--- src/rtl/cpu_seq_if.sv ---
// rtl/cpu_seq_if.sv - instruction fetch port between cpu_seq and instruction memory
interface cpu_seq_if #(
  parameter int PC_W = 8
);
  logic [PC_W-1:0] mem_addr;
  logic            mem_req;
  logic            mem_ack;
  logic [7:0]      mem_rdata;

  modport master (
    output mem_addr,
    output mem_req,
    input  mem_ack,
    input  mem_rdata
  );

  modport slave (
    input  mem_addr,
    input  mem_req,
    output mem_ack,
    output mem_rdata
  );
endinterface

--- src/rtl/cpu_seq.sv ---
// rtl/cpu_seq.sv - multi-cycle fetch/decode/execute sequencer owning PC, IR, TGT and flags
module cpu_seq #(
  parameter int PC_W     = 8,
  parameter int RESET_PC = 0
) (
  input  logic            clk,
  input  logic            rst,
  cpu_seq_if.master       mem,
  output logic [3:0]      ins,
  output logic [3:0]      operand,
  output logic            carry,
  output logic            zero,
  input  logic            dec_aload,
  input  logic            dec_bload,
  input  logic            dec_dsel,
  input  logic            dec_rfload,
  input  logic            dec_opsel,
  input  logic            dec_jump,
  input  logic            dec_hlt,
  input  logic            alu_carry,
  input  logic            alu_zero,
  output logic            a_we,
  output logic            b_we,
  output logic            rf_we,
  output logic            d_sel,
  output logic            op_sel,
  output logic [PC_W-1:0] pc,
  input  logic            run,
  output logic            halted
);

  localparam logic [PC_W-1:0] PC_INIT = PC_W'(RESET_PC);

  typedef enum logic [2:0] {
    S_BOOT,
    S_FETCH,
    S_DECODE,
    S_FETCH2,
    S_EXEC,
    S_HALT
  } state_t;

  state_t          state_q, state_d;
  logic [PC_W-1:0] pc_q, pc_d;
  logic [7:0]      ir_q, ir_d;
  logic [7:0]      tgt_q, tgt_d;
  logic            carry_q, carry_d;
  logic            zero_q, zero_d;
  logic            any_we;
  logic            two_byte;

  // Length depends on the opcode alone so fetch timing never waits on the decoder.
  assign two_byte = (ir_q[7:4] >= 4'd6) && (ir_q[7:4] <= 4'd12);
  assign any_we   = dec_aload | dec_bload | dec_rfload;

  always_ff @(posedge clk) begin
    if (rst) begin
      state_q <= S_BOOT;
      pc_q    <= PC_INIT;
      ir_q    <= 8'h00;
      tgt_q   <= 8'h00;
      carry_q <= 1'b0;
      zero_q  <= 1'b0;
    end else begin
      state_q <= state_d;
      pc_q    <= pc_d;
      ir_q    <= ir_d;
      tgt_q   <= tgt_d;
      carry_q <= carry_d;
      zero_q  <= zero_d;
    end
  end

  always_comb begin
    state_d     = state_q;
    pc_d        = pc_q;
    ir_d        = ir_q;
    tgt_d       = tgt_q;
    carry_d     = carry_q;
    zero_d      = zero_q;
    mem.mem_req = 1'b0;
    a_we        = 1'b0;
    b_we        = 1'b0;
    rf_we       = 1'b0;
    d_sel       = 1'b0;
    op_sel      = 1'b0;
    halted      = 1'b0;

    case (state_q)
      S_BOOT: state_d = S_FETCH;

      S_FETCH: begin
        mem.mem_req = 1'b1;
        if (mem.mem_ack) begin
          ir_d    = mem.mem_rdata;
          pc_d    = pc_q + PC_W'(1);
          state_d = S_DECODE;
        end
      end

      S_DECODE: state_d = two_byte ? S_FETCH2 : S_EXEC;

      S_FETCH2: begin
        mem.mem_req = 1'b1;
        if (mem.mem_ack) begin
          tgt_d   = mem.mem_rdata;
          pc_d    = pc_q + PC_W'(1);
          state_d = S_EXEC;
        end
      end

      S_EXEC: begin
        a_we   = dec_aload;
        b_we   = dec_bload;
        rf_we  = dec_rfload;
        // Selects are only meaningful alongside a strobe; keep them quiet otherwise.
        d_sel  = dec_dsel & any_we;
        op_sel = dec_opsel & any_we;
        if (dec_jump) pc_d = PC_W'(tgt_q);
        if (dec_rfload) begin
          carry_d = alu_carry;
          zero_d  = alu_zero;
        end
        state_d = dec_hlt ? S_HALT : S_FETCH;
      end

      S_HALT: begin
        halted = 1'b1;
        if (run) state_d = S_FETCH;
      end

      default: state_d = S_BOOT;
    endcase
  end

  assign mem.mem_addr = pc_q;
  assign pc           = pc_q;
  assign ins          = ir_q[7:4];
  assign operand      = ir_q[3:0];
  assign carry        = carry_q;
  assign zero         = zero_q;

endmodule
--- src/flat_wrapper.sv ---
// flat-port wrapper written by rule: the top's interface ports become plain ports
module cpu_seq_flat 
#(
  parameter int PC_W     = 8,
  parameter int RESET_PC = 0
)
  (clk, rst, ins, operand, carry, zero, dec_aload, dec_bload, dec_dsel, dec_rfload, dec_opsel, dec_jump, dec_hlt, alu_carry, alu_zero, a_we, b_we, rf_we, d_sel, op_sel, pc, run, halted, mem_mem_addr, mem_mem_req, mem_mem_ack, mem_mem_rdata);
  cpu_seq_if #(.PC_W(PC_W)) mem_i ();
  input  logic clk;
  input  logic rst;
  output logic [3:0] ins;
  output logic [3:0] operand;
  output logic carry;
  output logic zero;
  input  logic dec_aload;
  input  logic dec_bload;
  input  logic dec_dsel;
  input  logic dec_rfload;
  input  logic dec_opsel;
  input  logic dec_jump;
  input  logic dec_hlt;
  input  logic alu_carry;
  input  logic alu_zero;
  output logic a_we;
  output logic b_we;
  output logic rf_we;
  output logic d_sel;
  output logic op_sel;
  output logic [PC_W-1:0] pc;
  input  logic run;
  output logic halted;
  output wire logic [$bits(mem_i.mem_addr)-1:0] mem_mem_addr;
  output wire logic [$bits(mem_i.mem_req)-1:0] mem_mem_req;
  input wire logic [$bits(mem_i.mem_ack)-1:0] mem_mem_ack;
  input wire logic [$bits(mem_i.mem_rdata)-1:0] mem_mem_rdata;
  assign mem_mem_addr = mem_i.mem_addr;
  assign mem_mem_req = mem_i.mem_req;
  assign mem_i.mem_ack = mem_mem_ack;
  assign mem_i.mem_rdata = mem_mem_rdata;
  cpu_seq #(.PC_W(PC_W), .RESET_PC(RESET_PC)) u_core (.clk(clk), .rst(rst), .mem(mem_i), .ins(ins), .operand(operand), .carry(carry), .zero(zero), .dec_aload(dec_aload), .dec_bload(dec_bload), .dec_dsel(dec_dsel), .dec_rfload(dec_rfload), .dec_opsel(dec_opsel), .dec_jump(dec_jump), .dec_hlt(dec_hlt), .alu_carry(alu_carry), .alu_zero(alu_zero), .a_we(a_we), .b_we(b_we), .rf_we(rf_we), .d_sel(d_sel), .op_sel(op_sel), .pc(pc), .run(run), .halted(halted));
endmodule
--- config.mk ---
export PLATFORM = asap7
export DESIGN_NAME = cpu_seq_flat
export DESIGN_NICKNAME = d
export VERILOG_FILES = /design/src/rtl/cpu_seq_if.sv /design/src/rtl/cpu_seq.sv /design/src/flat_wrapper.sv
export SDC_FILE = /design/constraint.sdc
export NUM_CORES = 1
export LEC_CHECK = 0
export ABC_AREA = 1
export ABC_CLOCK_PERIOD_IN_PS = 985
export BUFFER_PORTS_ARGS = -buffer_cell BUFx3_ASAP7_75t_R
export CORE_MARGIN = 0.75
export CORE_UTILIZATION = 57
export CORNER = WC
export DETAILED_ROUTE_END_ITERATION = 12
export PLACE_DENSITY_LB_ADDON = 0.08
export SYNTH_ARGS = -nofsm -noshare
export SYNTH_HDL_FRONTEND = slang
export SYNTH_SLANG_ARGS = --single-unit
--- constraint.sdc ---
# times in ps, capacitances in fF
create_clock -name clk -period 985 [get_ports clk]
set_input_delay 147.75 -clock clk [delete_from_list [all_inputs] [get_ports clk]]
set_output_delay 147.75 -clock clk [all_outputs]
set_load 10 [all_outputs]
# After elaboration in Yosys (flattened, before gate mapping)
# Index checks and enable logic that the tools add are counted.
dict set report op_classes {
  n_mux 16
  order_cmp 2
  n_addsub 1
  n_reduce_logical 9
  eq_ne 10
  bitwise 4
}
# operator n
set op_table {}
lappend op_table {{$pmux W3 S6} 1}
lappend op_table {{$mux W8} 2}
lappend op_table {{$pmux W8 S2} 1}
lappend op_table {{$mux W3} 5}
lappend op_table {{$add A8 B1 Y8 const B} 1}
lappend op_table {{$ne A2 B2 Y1 const B} 4}
lappend op_table {{$mux W1} 7}
lappend op_table {{$eq A3 B2 Y1 const B} 2}
lappend op_table {{$eq A3 B3 Y1 const B} 2}
lappend op_table {{$reduce_and A2 Y1} 3}
lappend op_table {{$reduce_and A3 Y1} 2}
lappend op_table {{$ge A4 B3 Y1 const B} 1}
lappend op_table {{$le A4 B4 Y1 const B} 1}
lappend op_table {{$eq A3 B1 Y1 const B} 1}
lappend op_table {{$logic_not A3 Y1} 1}
lappend op_table {{$and A1 B1 Y1} 2}
lappend op_table {{$ne A2 B1 Y1 const B} 1}
lappend op_table {{$or A1 B1 Y1} 2}
lappend op_table {{$reduce_bool A2 Y1} 1}
lappend op_table {{$reduce_or A2 Y1} 1}
lappend op_table {{$logic_and A1 B1 Y1} 1}
dict set report totals {
  wordCells 48
  in_bits 21
  register_bits 29
  output_inout_bits 33
}

# Longest topological paths before layout
# Gate-level depths: netlist of run 1.
dict set report depth {
  word_depth 4
  ltp_mapped 8
  mapped_depth_nobuf 7
}

# Worst setup path before layout of run 1
# No wires, ideal clock.
dict set report synth_timing {
  kind {register to output}
  start {register u_core.state_q[2]}
  end {output d_sel}
  n_path_buf 1
  stages_incl_launch_ff 5
  arrival_time_ps 299.4
  required_ps 837.2
  path_slack_ps 537.8
  path_cell_list {DFFHQNx1 > INVx1 > AND3x1 > BUFx6f > AND3x1}
}
dict set report synth_via {
  elab_chain_cells 2
}
# element line_no
set synth_rtl {}
lappend synth_rtl {{from (decl)} cpu_seq.sv:43} ;# state_t state_q, state_d;
lappend synth_rtl {{from (signal assigned)} cpu_seq.sv:65} ;# state_q <= state_d;
lappend synth_rtl {{$eq A3 B3 Y1} cpu_seq.sv:89} ;# case (state_q)
lappend synth_rtl {{$mux W1} cpu_seq.sv:89}
lappend synth_rtl {{to (decl)} flat_wrapper.sv:27} ;# output logic d_sel;
# No other way between the ends.

# Worst setup path after layout of run 1
dict set report layout_timing {
  start {register u_core.state_q[0]}
  end {output mem_mem_req}
}
dict set report layout_via {
  elab_chain_cells 3
  elab_cells_between_ends 4
  cone_classes {eq/ne (2); mux (1); reduce/logical (1)}
}
# element line_no
set layout_rtl {}
lappend layout_rtl {{$eq A3 B1 Y1 or $eq A3 B2 Y1 (tied branches)} cpu_seq.sv:89}
lappend layout_rtl {{$reduce_or A2 Y1 (no source line) (*)} -}
lappend layout_rtl {{$mux W1 (*)} cpu_seq.sv:89}
lappend layout_rtl {{to (decl)} flat_wrapper.sv:33} ;# output wire logic [$bits(mem_i.mem_req)-1:0] mem_mem_req;
# Every way passes the cells marked *; elsewhere a longest branch is shown, timed or not.

==> metrics.md, run 1 <==
| Metric | Value |
|---|---|
| Initial DRC Count | 27 |
| Cell family with most CP delay | buffers and inverters |
| Starting utilization of the core area | 59.11% |
| WL final | 396 um |
| CTS tree | done |
| M2 wire length | 158 um |
| Area Growth Syn to Fin | 21.72% |
| Die Ht | 8.180 um |
| Crit path kind | flop to output pin |
| CTS H-tree lvls | 2 |
| PortBufs | 53 |
| Synth warnings | 1 |
| CTS resizes | 0 |
| Power Dens Cells | 3575 nW/um2 |
| IO Count | 54 |
| Worst Path Required | 837 ps |
| N_diodes | 0 |
| Chip width | 8.180 um |
| Final setup fails | 0 |
| Largest net degree at the start of global routing | 26 |
| Async SR Flop Fraction | 0% |
| Yosys top cell area share | 33.24% |
| Pleak | 428.2 nW |
| Crit-path max cell delay | 104 ps |
| Clock Latency Late Sink | 75 ps |
| Final hold violation count | 0 |
| Peak VDD IR | 947.2 uV |
| Critical path peak fanout | 13 |
| CP cell instances | INVx3 > NAND2x2 > INVx1 > BUFx3 |
| Vias/cell | 5.804 |
| Mean post-synth cell area | 0.1223 um2 |
| Layout fillers | 256 |
| Final WS setup | 404.0 ps |
| Hold buffer count at cts | 0 |
| WL/cell | 1.316 um |
| First-pass GRT wire length | 706 um |
| Tmin final | 581.0 ps |
| Post-Syn Instances | 208 |
| Setup crit end kind | output pin |
| Non-Filler Instances | 301 |
| RSZ-0062 raised after global routing | no |
| Dpl hpwl | 321.7 um |
| All-layer global routing usage | 8.214% |
| Routed wl M3 | 180 um |
| Critical Path Slowest Stage Cell | DFFHQNx1 |
| Total gr overflow | 0 |
| Synth top area cells | DFFHQNx1 33%, AOI21x1 10%, NOR2x1 7.6%, AOI211x1 5.5%, NAND2x1 5.2% |
| Clock Skew | 7.488 ps |
| M4 routed WL | 33 um |
| Highest Clock Rate | 1721 MHz |
| GPL Wtd Cong | 0.5240 |
| Fin crit share | 58.99% |
| Max cap viols | 0 |
| Via count | 1747 |
| WP buf/inv | 3 |
| Synth cell count leaders | 29 x DFFHQNx1, 29 x INVx1, 22 x AOI21x1, 22 x NOR2x1, 15 x NAND2x1 |
| Core box area | 43.04 um2 |
| Fraction of layout cells with a size suffix above 1 | 36.76% |
| Most common flop cell mapped by yosys | DFFHQNx1 |
| DRC violations left | 0 |
| Run status | finished, final reports clean |
| Total CTS buffers | 5 |
| Setup tns final | 0 ps |
| Root Driver | BUFx2 |
| Post-CTS setup buffers | 0 |
| Sequential area share after synthesis | 33.24% |
| Worst-margin pin slew | 190.4 ps |
| Row count | 24 |
| Sink Count | 29 |
| Synth cell types | 24 |
| Post-route ant nets | 0 |
| Placed Cells | 293 |
| Crit path arrival time | 433 ps |
| Place WS | 493.9 ps |
| Startpoint types | flop |
| Post-Syn Area | 25.44 um2 |
| DIE AREA | 66.91 um2 |
| Yosys top cell by area | DFFHQNx1 |
| Rel. slew slack | 40.51% |
| Drt pass-1 iters | 2 |
| Final Max Tran Viols | 0 |
| Vias in the first global route | 1742 |
| Syn Nets | 229 |
| CTS max path bufs | 2 |
| Flops & latches, synth | 29 |
| Hold/Removal Path Class | flop to flop |
| Clock transition at path regs | 50 ps |
| Nets | 273 |
[path summary, 6_finish.rpt]
kind	startpoint	end	slack, ps	depth (start not counted)
setup / recovery	u_core.state_q[0]	mem_mem_req	404	4
hold / removal	u_core.ir_q[0]	u_core.ir_q[0]	79	1
setup reg to reg	u_core.state_q[1]	u_core.mem.mem_addr[2]	576	5
hold reg to reg	u_core.ir_q[0]	u_core.ir_q[0]	79	1
[flip-flops by register name, indices dropped and copies added, names as in the netlist]
signal / count
u_core.carry: 1
u_core.ir_q: 8
u_core.zero: 1
u_core.tgt_q: 8
u_core.mem.mem_addr: 8
u_core.state_q: 3
[cells in the final DEF, fill, tap and decap left out]
master and instances:
AOI21x1 22, AO21x1 12, XOR2x2 2, OA21x2 8, BUFx4f 1, AND2x4 1, AND2x2 13, NAND2x2 5
DFFHQNx1 29, AOI211x1 8, NAND2x1 15, OAI21x1 11, INVx1 29, BUFx3 53, AOI22x1 1, BUFx24 1
AND3x1 6, BUFx2 5, NOR3x1 1, NAND3x1 1, NOR2x1 22, NOR2x2 1, INVx3 2, OR3x1 3
INVx2 1
[power by group]
group          switching (W)  internal, W   total, W
sequential        0.00000357    0.0000336  0.0000372
combinational      0.0000327    0.0000164  0.0000494
clock              0.0000103    0.0000138  0.0000241
[cells by family after synthesis]
logic type,share of synthesized area (%)
simple gates,25.56
compound gates,28.54
flops,33.24
xor+xnor,1.261
buf+inv,11.40
[metal layers]
metal,vias to the layer above,track usage (%),share of wire (%)
M5,0,4.442,6.1
M7,-,0,0
M3,89,15.31,45
M6,0,0,0
M2,875,17.14,40
M4,37,3.472,8.3
M1,746,-,-
[per-stage QoR]
stage          instance area, um2  hold WS, ps  utilization, %    power, W
4_1_cts                     30.97        78.82           71.95   0.0001114
5_1_grt                     30.97        82.32           71.95   0.0001147
6_report                    30.97        78.62           71.95   0.0001107
2_1_floorplan               25.44        75.67               -  0.00008108
3_5_place_dp                29.98        79.61           69.65  0.00008819
3_3_place_gp                29.98        77.82           69.65  0.00008797
[cell type report]
cell class,count,area [um2],share of cell area [%]
clock buffer,7,0.9185,2.966
clock inverter,1,0.07290,0.2354
inverter,31,1.400,4.520
multi-input combinational,132,14.08,45.48
sequential,29,8.456,27.31
tap,48,1.400,4.520
timing repair buffer,53,4.636,14.97
No activity file was read; power rests on OpenSTA's default activity.
==> run 2, diff against run 1 <==
- ABC_CLOCK_PERIOD_IN_PS: 985 -> 514
- CORE_UTILIZATION: 57 -> 48
- clock period: 985 -> 514 ps (I/O delays scaled with it)
==> run 2 against run 1 <==
Design area increased by 0.57%; highest routed layer unchanged; via count rose by 1.0%; utilization shrank 11 points; total power up 91%.
==> metrics.md, run 2 (synthesized netlist as in run 1, its figures left out) <==
| Metric | Value |
|---|---|
| DIE AREA | 77.09 um2 (was 66.91 um2) |
| Clock transition at path regs | 53 ps (was 50 ps) |
| Total gr overflow | 0 (unchanged) |
| Die Ht | 8.780 um (was 8.180 um) |
| CTS resizes | 0 (unchanged) |
| R2R depth | 6 (was 5) |
| Crit path kind | flop to output pin (unchanged) |
| Core box area | 50.80 um2 (was 43.04 um2) |
| Via count | 1765 (was 1747) |
| Highest Clock Rate | 2042 MHz |
| Hold/Removal Path Class | input port to flop (was flop to flop) |
| Final hold violation count | 0 (unchanged) |
| Worst-margin pin slew | 149.1 ps (was 190.4 ps) |
| First-pass GRT wire length | 725 um (was 706 um) |
| WL final | 417 um (was 396 um) |
| CTS H-tree lvls | 2 (unchanged) |
| Final setup fails | 0 (unchanged) |
| Root Driver | BUFx2 (unchanged) |
| Initial DRC Count | 22 (was 27) |
| Critical path peak fanout | 10 (was 13) |
| Rel. slew slack | 53.41% (was 40.51%) |
| Run status | finished, final reports clean (unchanged) |
| Final core utilization | 61.31% (was 71.95%) |
| Power Dens Cells | 6801 nW/um2 (was 3575 nW/um2) |
| Nets | 274 (was 273) |
| WP buf/inv | 2 (was 3) |
| Chip width | 8.780 um (was 8.180 um) |
| IO Count | 54 (unchanged) |
| Post-CTS setup buffers | 0 (unchanged) |
| All-layer global routing usage | 7.313% (was 8.214%) |
| Fraction of layout cells with a size suffix above 1 | 37.01% (was 36.76%) |
| Worst Path Required | 437 ps (was 837 ps) |
| Dpl hpwl | 336.6 um (was 321.7 um) |
| Row count | 26 (was 24) |
| Largest net degree at the start of global routing | 26 (unchanged) |
| Starting utilization of the core area | 50.09% (was 59.11%) |
| Post-route ant nets | 0 (unchanged) |
| WP depth | 4 (unchanged) |
| N_diodes | 0 (unchanged) |
| Most common cell after layout, fill and taps aside | BUFx3 (unchanged) |
| CP dominant cell by count | AND3x1 |
| Setup tns final | 0 ps (unchanged) |
| DRC violations left | 0 (unchanged) |
| Clock Skew | 7.501 ps (was 7.488 ps) |
| Startpoint types | flop (unchanged) |
| Worst reg2reg path startpoint | u_core.state_q[2] (was u_core.state_q[1]) |
| Pleak | 429.3 nW (was 428.2 nW) |
| WL/cell | 1.363 um (was 1.316 um) |
| CP startpoint | u_core.state_q[2] (was u_core.state_q[0]) |
| Clock Latency Late Sink | 77 ps (was 75 ps) |
| Vias/cell | 5.768 (was 5.804) |
| Final Max Tran Viols | 0 (unchanged) |
| Cell family with most CP delay | simple AND/OR/NAND/NOR gates (was buffers and inverters) |
| RSZ-0062 raised after global routing | no (unchanged) |
| Total CTS buffers | 5 (unchanged) |
| Vias in the first global route | 1716 (was 1742) |
| Area Growth Syn to Fin | 22.41% (was 21.72%) |
| Fin crit share | 95.27% |
| Reg-to-reg endpoint | u_core.mem.mem_addr[2] (unchanged) |
| Tmin final | 489.7 ps |
| Critical Path Slowest Stage Cell | DFFHQNx1 (unchanged) |
| Crit path arrival time | 413 ps (was 433 ps) |
| Most frequent cells in the layout | 53 x BUFx3, 29 x INVx1, 29 x DFFHQNx1 (unchanged) |
| Drt pass-1 iters | 3 (was 2) |
| Sink Count | 29 (unchanged) |
| Hold buffer count at cts | 0 (unchanged) |
| PortBufs | 53 (unchanged) |
| Peak VDD IR | 1478 uV (was 947.2 uV) |
| CTS tree | done (unchanged) |
| Crit-path max cell delay | 113 ps (was 104 ps) |
| CTS max path bufs | 2 (unchanged) |
| Max cap viols | 0 (unchanged) |
| CP cell instances | INVx1 > AND3x1 > AND3x1 > BUFx3 (was INVx3 > NAND2x2 > INVx1 > BUFx3) |
| FF-to-FF setup slack | 107 ps (was 576 ps) |
| Crit path to | d_sel (was mem_mem_req) |
| Setup crit end kind | output pin (unchanged) |
| GPL Wtd Cong | 0.5435 (was 0.5240) |
## run 2: cell count changes in the layout (fill, tap and decap cells not counted)
cell / change
INVx5: +1
BUFx4f: -1
BUFx2: +1
## run 2: area by class of cell
class / count / area (um2)
fillers: 310 / 19.65
multi-input cells: 132 / 14.08
flip-flops and latches: 29 / 8.456
repair buffers: 54 / 4.709
well taps: 52 / 1.516
inverters: 31 / 1.400
clock buffers: 6 / 0.8019
clock inverters: 2 / 0.1750
## run 2: how the worst min path moves through the flow
stage                      from             end  slack, ps  depth (start not counted)
2_1_floorplan    u_core.ir_q[0]  u_core.ir_q[0]         76                          1
3_3_place_gp     u_core.ir_q[1]  u_core.ir_q[1]         77                          1
6_report       mem_mem_rdata[3]  u_core.ir_q[3]         24                          3
3_5_place_dp     u_core.ir_q[1]  u_core.ir_q[1]         79                          1
5_1_grt        mem_mem_rdata[1]  u_core.ir_q[1]         19                          3
4_1_cts        mem_mem_rdata[3]  u_core.ir_q[3]         22                          3
## run 2: metrics by stage
step / area (um2) / cells / power [W] / hold slack (ps) / setup slack [ps]
2_1_floorplan: 25.44 / 208 / 0.0001551 / 75.67 / 137.5
3_3_place_gp: 30.17 / 298 / 0.0001691 / 77.38 / 116.6
3_5_place_dp: 30.17 / 298 / 0.0001692 / 78.78 / 116.5
4_1_cts: 31.14 / 306 / 0.0002132 / 21.83 / 21.89
5_1_grt: 31.14 / 306 / 0.0002192 / 19.40 / 3.114
6_report: 31.14 / 306 / 0.0002118 / 24.34 / 24.33
## run 2: power by group
group          leakage (nW)  internal [W]  switching [W]
clock                  17.4     0.0000247      0.0000209
sequential             75.8     0.0000643     0.00000679
combinational           336     0.0000316      0.0000631
## run 2: layer usage
| metal | part of all wire (%) | routed length, um | GRT usage [%] |
|---|---|---|---|
| M7 | 0 | 0 | 0 |
| M6 | 0 | 0 | 0 |
| M5 | 5.8 | 24 | 3.439 |
| M4 | 6.7 | 28 | 3.006 |
| M3 | 44 | 185 | 12.82 |
| M2 | 43 | 179 | 16.69 |
## run 2: worst min-delay path, stage by stage
cell and delay (ps):
BUFx3 23, NOR2x1 16, AOI211x1 14
==> run 3, diff against run 2 <==
- CORE_UTILIZATION: 48 -> 50
- CTS_BUF_LIST: default -> BUFx4_ASAP7_75t_R
==> run 3 against run 2 <==
Register-to-register slack is essentially flat; via count grew 0.11%; critical endpoint unchanged; sequential share of layout area grew 0.17 points; utilization grew 1.0 points; total power shrank 4.8%; clock-buffer cell count shrank 1; wire length grew 0.48%.
==> metrics.md, run 3 (synthesized netlist as in run 1, its figures left out) <==
| Metric | Value |
|---|---|
| Run status | finished, final reports clean (unchanged) |
| M2 capacity usage during global routing | 15.52% (was 16.69%) |
| Root Driver | BUFx4 (was BUFx2) |
| Final hold slack | 29.15 ps (was 24.34 ps) |
| PnR Total Power | 0.0002017 W (was 0.0002118 W) |
| GPL Wtd Cong | 0.5264 (was 0.5435) |
| Setup crit end kind | output pin (unchanged) |
| Hold buffer count at cts | 0 (unchanged) |
| CP dominant cell by count | AND3x1 (unchanged) |
| Initial DRC Count | 23 (was 22) |
| Layout fillers | 278 (was 310) |
| Highest Clock Rate | 2057 MHz (was 2042 MHz) |
| Clock transition at path regs | 31 ps (was 53 ps) |
| CTS resizes | 0 (unchanged) |
| Power Dens Cells | 6515 nW/um2 (was 6801 nW/um2) |
| Hold/Removal Path Class | input port to flop (unchanged) |
| WP buf/inv | 2 (unchanged) |
| N_diodes | 0 (unchanged) |
| Crit path kind | flop to output pin (unchanged) |
| Tmin final | 486.1 ps (was 489.7 ps) |
| Total CTS buffers | 5 (unchanged) |
| Via count | 1767 (was 1765) |
| Non-Filler Instances | 307 (was 306) |
| First-pass GRT wire length | 724 um (was 725 um) |
| M4 global-route usage | 3.706% (was 3.006%) |
| CP startpoint | u_core.state_q[2] (unchanged) |
| Largest net degree at the start of global routing | 26 (unchanged) |
| Die Ht | 8.633 um (was 8.780 um) |
| PortBufs | 53 (unchanged) |
| Placed Cells | 299 (was 298) |
| Sink Count | 29 (unchanged) |
| Critical Path Slowest Stage Cell | DFFHQNx1 (unchanged) |
| All-layer global routing usage | 7.381% (was 7.313%) |
| Vias/cell | 5.756 (was 5.768) |
| Worst-margin pin slew | 148.6 ps (was 149.1 ps) |
| Clock Skew | 4.621 ps (was 7.501 ps) |
| Max cap viols | 0 (unchanged) |
| Fraction of layout cells with a size suffix above 1 | 37.25% (was 37.01%) |
| Rel. slew slack | 53.56% (was 53.41%) |
| CP cell instances | INVx1 > AND3x1 > AND3x1 > BUFx3 (unchanged) |
| Core box area | 49.66 um2 (was 50.80 um2) |
| Drt pass-1 iters | 2 (was 3) |
| Worst reg2reg path startpoint | u_core.state_q[0] (was u_core.state_q[2]) |
| CTS max path bufs | 2 (unchanged) |
| CTS H-tree lvls | 2 (unchanged) |
| GRT M3 Usage | 13.85% (was 12.82%) |
| Clock Latency Late Sink | 78 ps (was 77 ps) |
| Area Growth Syn to Fin | 21.66% (was 22.41%) |
| DRC violations left | 0 (unchanged) |
| Vias in the first global route | 1761 (was 1716) |
| CTS tree | done (unchanged) |
| Most common cell after layout, fill and taps aside | BUFx3 (unchanged) |
| Critical path peak fanout | 10 (unchanged) |
| Most used routing layer | M2 (unchanged) |
| WL/cell | 1.365 um (was 1.363 um) |
| DIE AREA | 74.53 um2 (was 77.09 um2) |
| WL final | 419 um (was 417 um) |
| IO Count | 54 (unchanged) |
| RSZ-0062 raised after global routing | no (unchanged) |
| Crit-path max cell delay | 106 ps (was 113 ps) |
| Sequential cell area | 8.456 um2 (unchanged) |
| Starting utilization of the core area | 51.23% (was 50.09%) |
| Multi-input gate area | 14.08 um2 (unchanged) |
| Fin crit share | 94.56% (was 95.27%) |
| Total gr overflow | 0 (unchanged) |
| Dpl hpwl | 334.9 um (was 336.6 um) |
| Row count | 26 (unchanged) |
| Final Max Tran Viols | 0 (unchanged) |
| Setup tns final | 0 ps (unchanged) |
| Post-route ant nets | 0 (unchanged) |
| Final hold violation count | 0 (unchanged) |
| Most frequent cells in the layout | 53 x BUFx3, 29 x INVx1, 29 x DFFHQNx1 (unchanged) |
| Crit path arrival time | 409 ps (was 413 ps) |
| Cell family with most CP delay | simple AND/OR/NAND/NOR gates (unchanged) |
| Chip width | 8.633 um (was 8.780 um) |
| Startpoint types | flop (unchanged) |
| Hold Path Origin | mem_mem_rdata[1] (was mem_mem_rdata[3]) |
| Pleak | 424.1 nW (was 429.3 nW) |
| Worst Path Required | 437 ps (about the same) |
| Nets | 275 (was 274) |
| Final setup fails | 0 (unchanged) |
| Peak VDD IR | 1358 uV (was 1478 uV) |
| Post-CTS setup buffers | 0 (unchanged) |
run 3: per-stage QoR:
step | area [um2] | setup WS [ps] | util [%]
after detailed placement | 30.24 | 110.5 | 60.89
final | 30.95 | 27.94 | 62.33
after floorplan | 25.44 | 137.5 | -
after global routing | 30.95 | 12.02 | 62.33
after CTS | 30.95 | 27.35 | 62.33
after global placement | 30.24 | 110.0 | 60.89
run 3: layout make-up:
| type | instances | share of cell area, % |
|---|---|---|
| multi-input combinational | 132 | 45.50 |
| sequential | 29 | 27.32 |
| timing repair buffer | 55 | 15.45 |
| tap | 52 | 4.899 |
| inverter | 31 | 4.522 |
| clock buffer | 5 | 1.649 |
| clock inverter | 3 | 0.6594 |
run 3: path summary, 6_finish.rpt:
check	endpoint	slack, ps	depth (start not counted)
setup / recovery	d_sel	28	4
hold reg to reg	u_core.ir_q[1]	78	1
hold / removal	u_core.ir_q[1]	29	3
setup reg to reg	u_core.mem.mem_addr[5]	107	8
run 3: worst min-delay path: cells and delay by family:
kind	cells	cell delay, ps
buffers and inverters	1	23
AO/OA/AOI/OAI	2	30
run 3: layer usage:
layer | wire, um | part of all wire [%]
M5 | 21 | 5.0
M3 | 188 | 45
M2 | 177 | 42
M4 | 32 | 7.6
M6 | 0 | 0
M7 | 0 | 0
run 3: where the power goes:
part | switching, W | internal (W) | total, W
Clock | 0.0000195 | 0.0000153 | 0.0000348
Sequential | 0.00000593 | 0.0000646 | 0.0000706
Combinational | 0.0000640 | 0.0000319 | 0.0000963
Total | 0.0000894 | 0.000112 | 0.000202
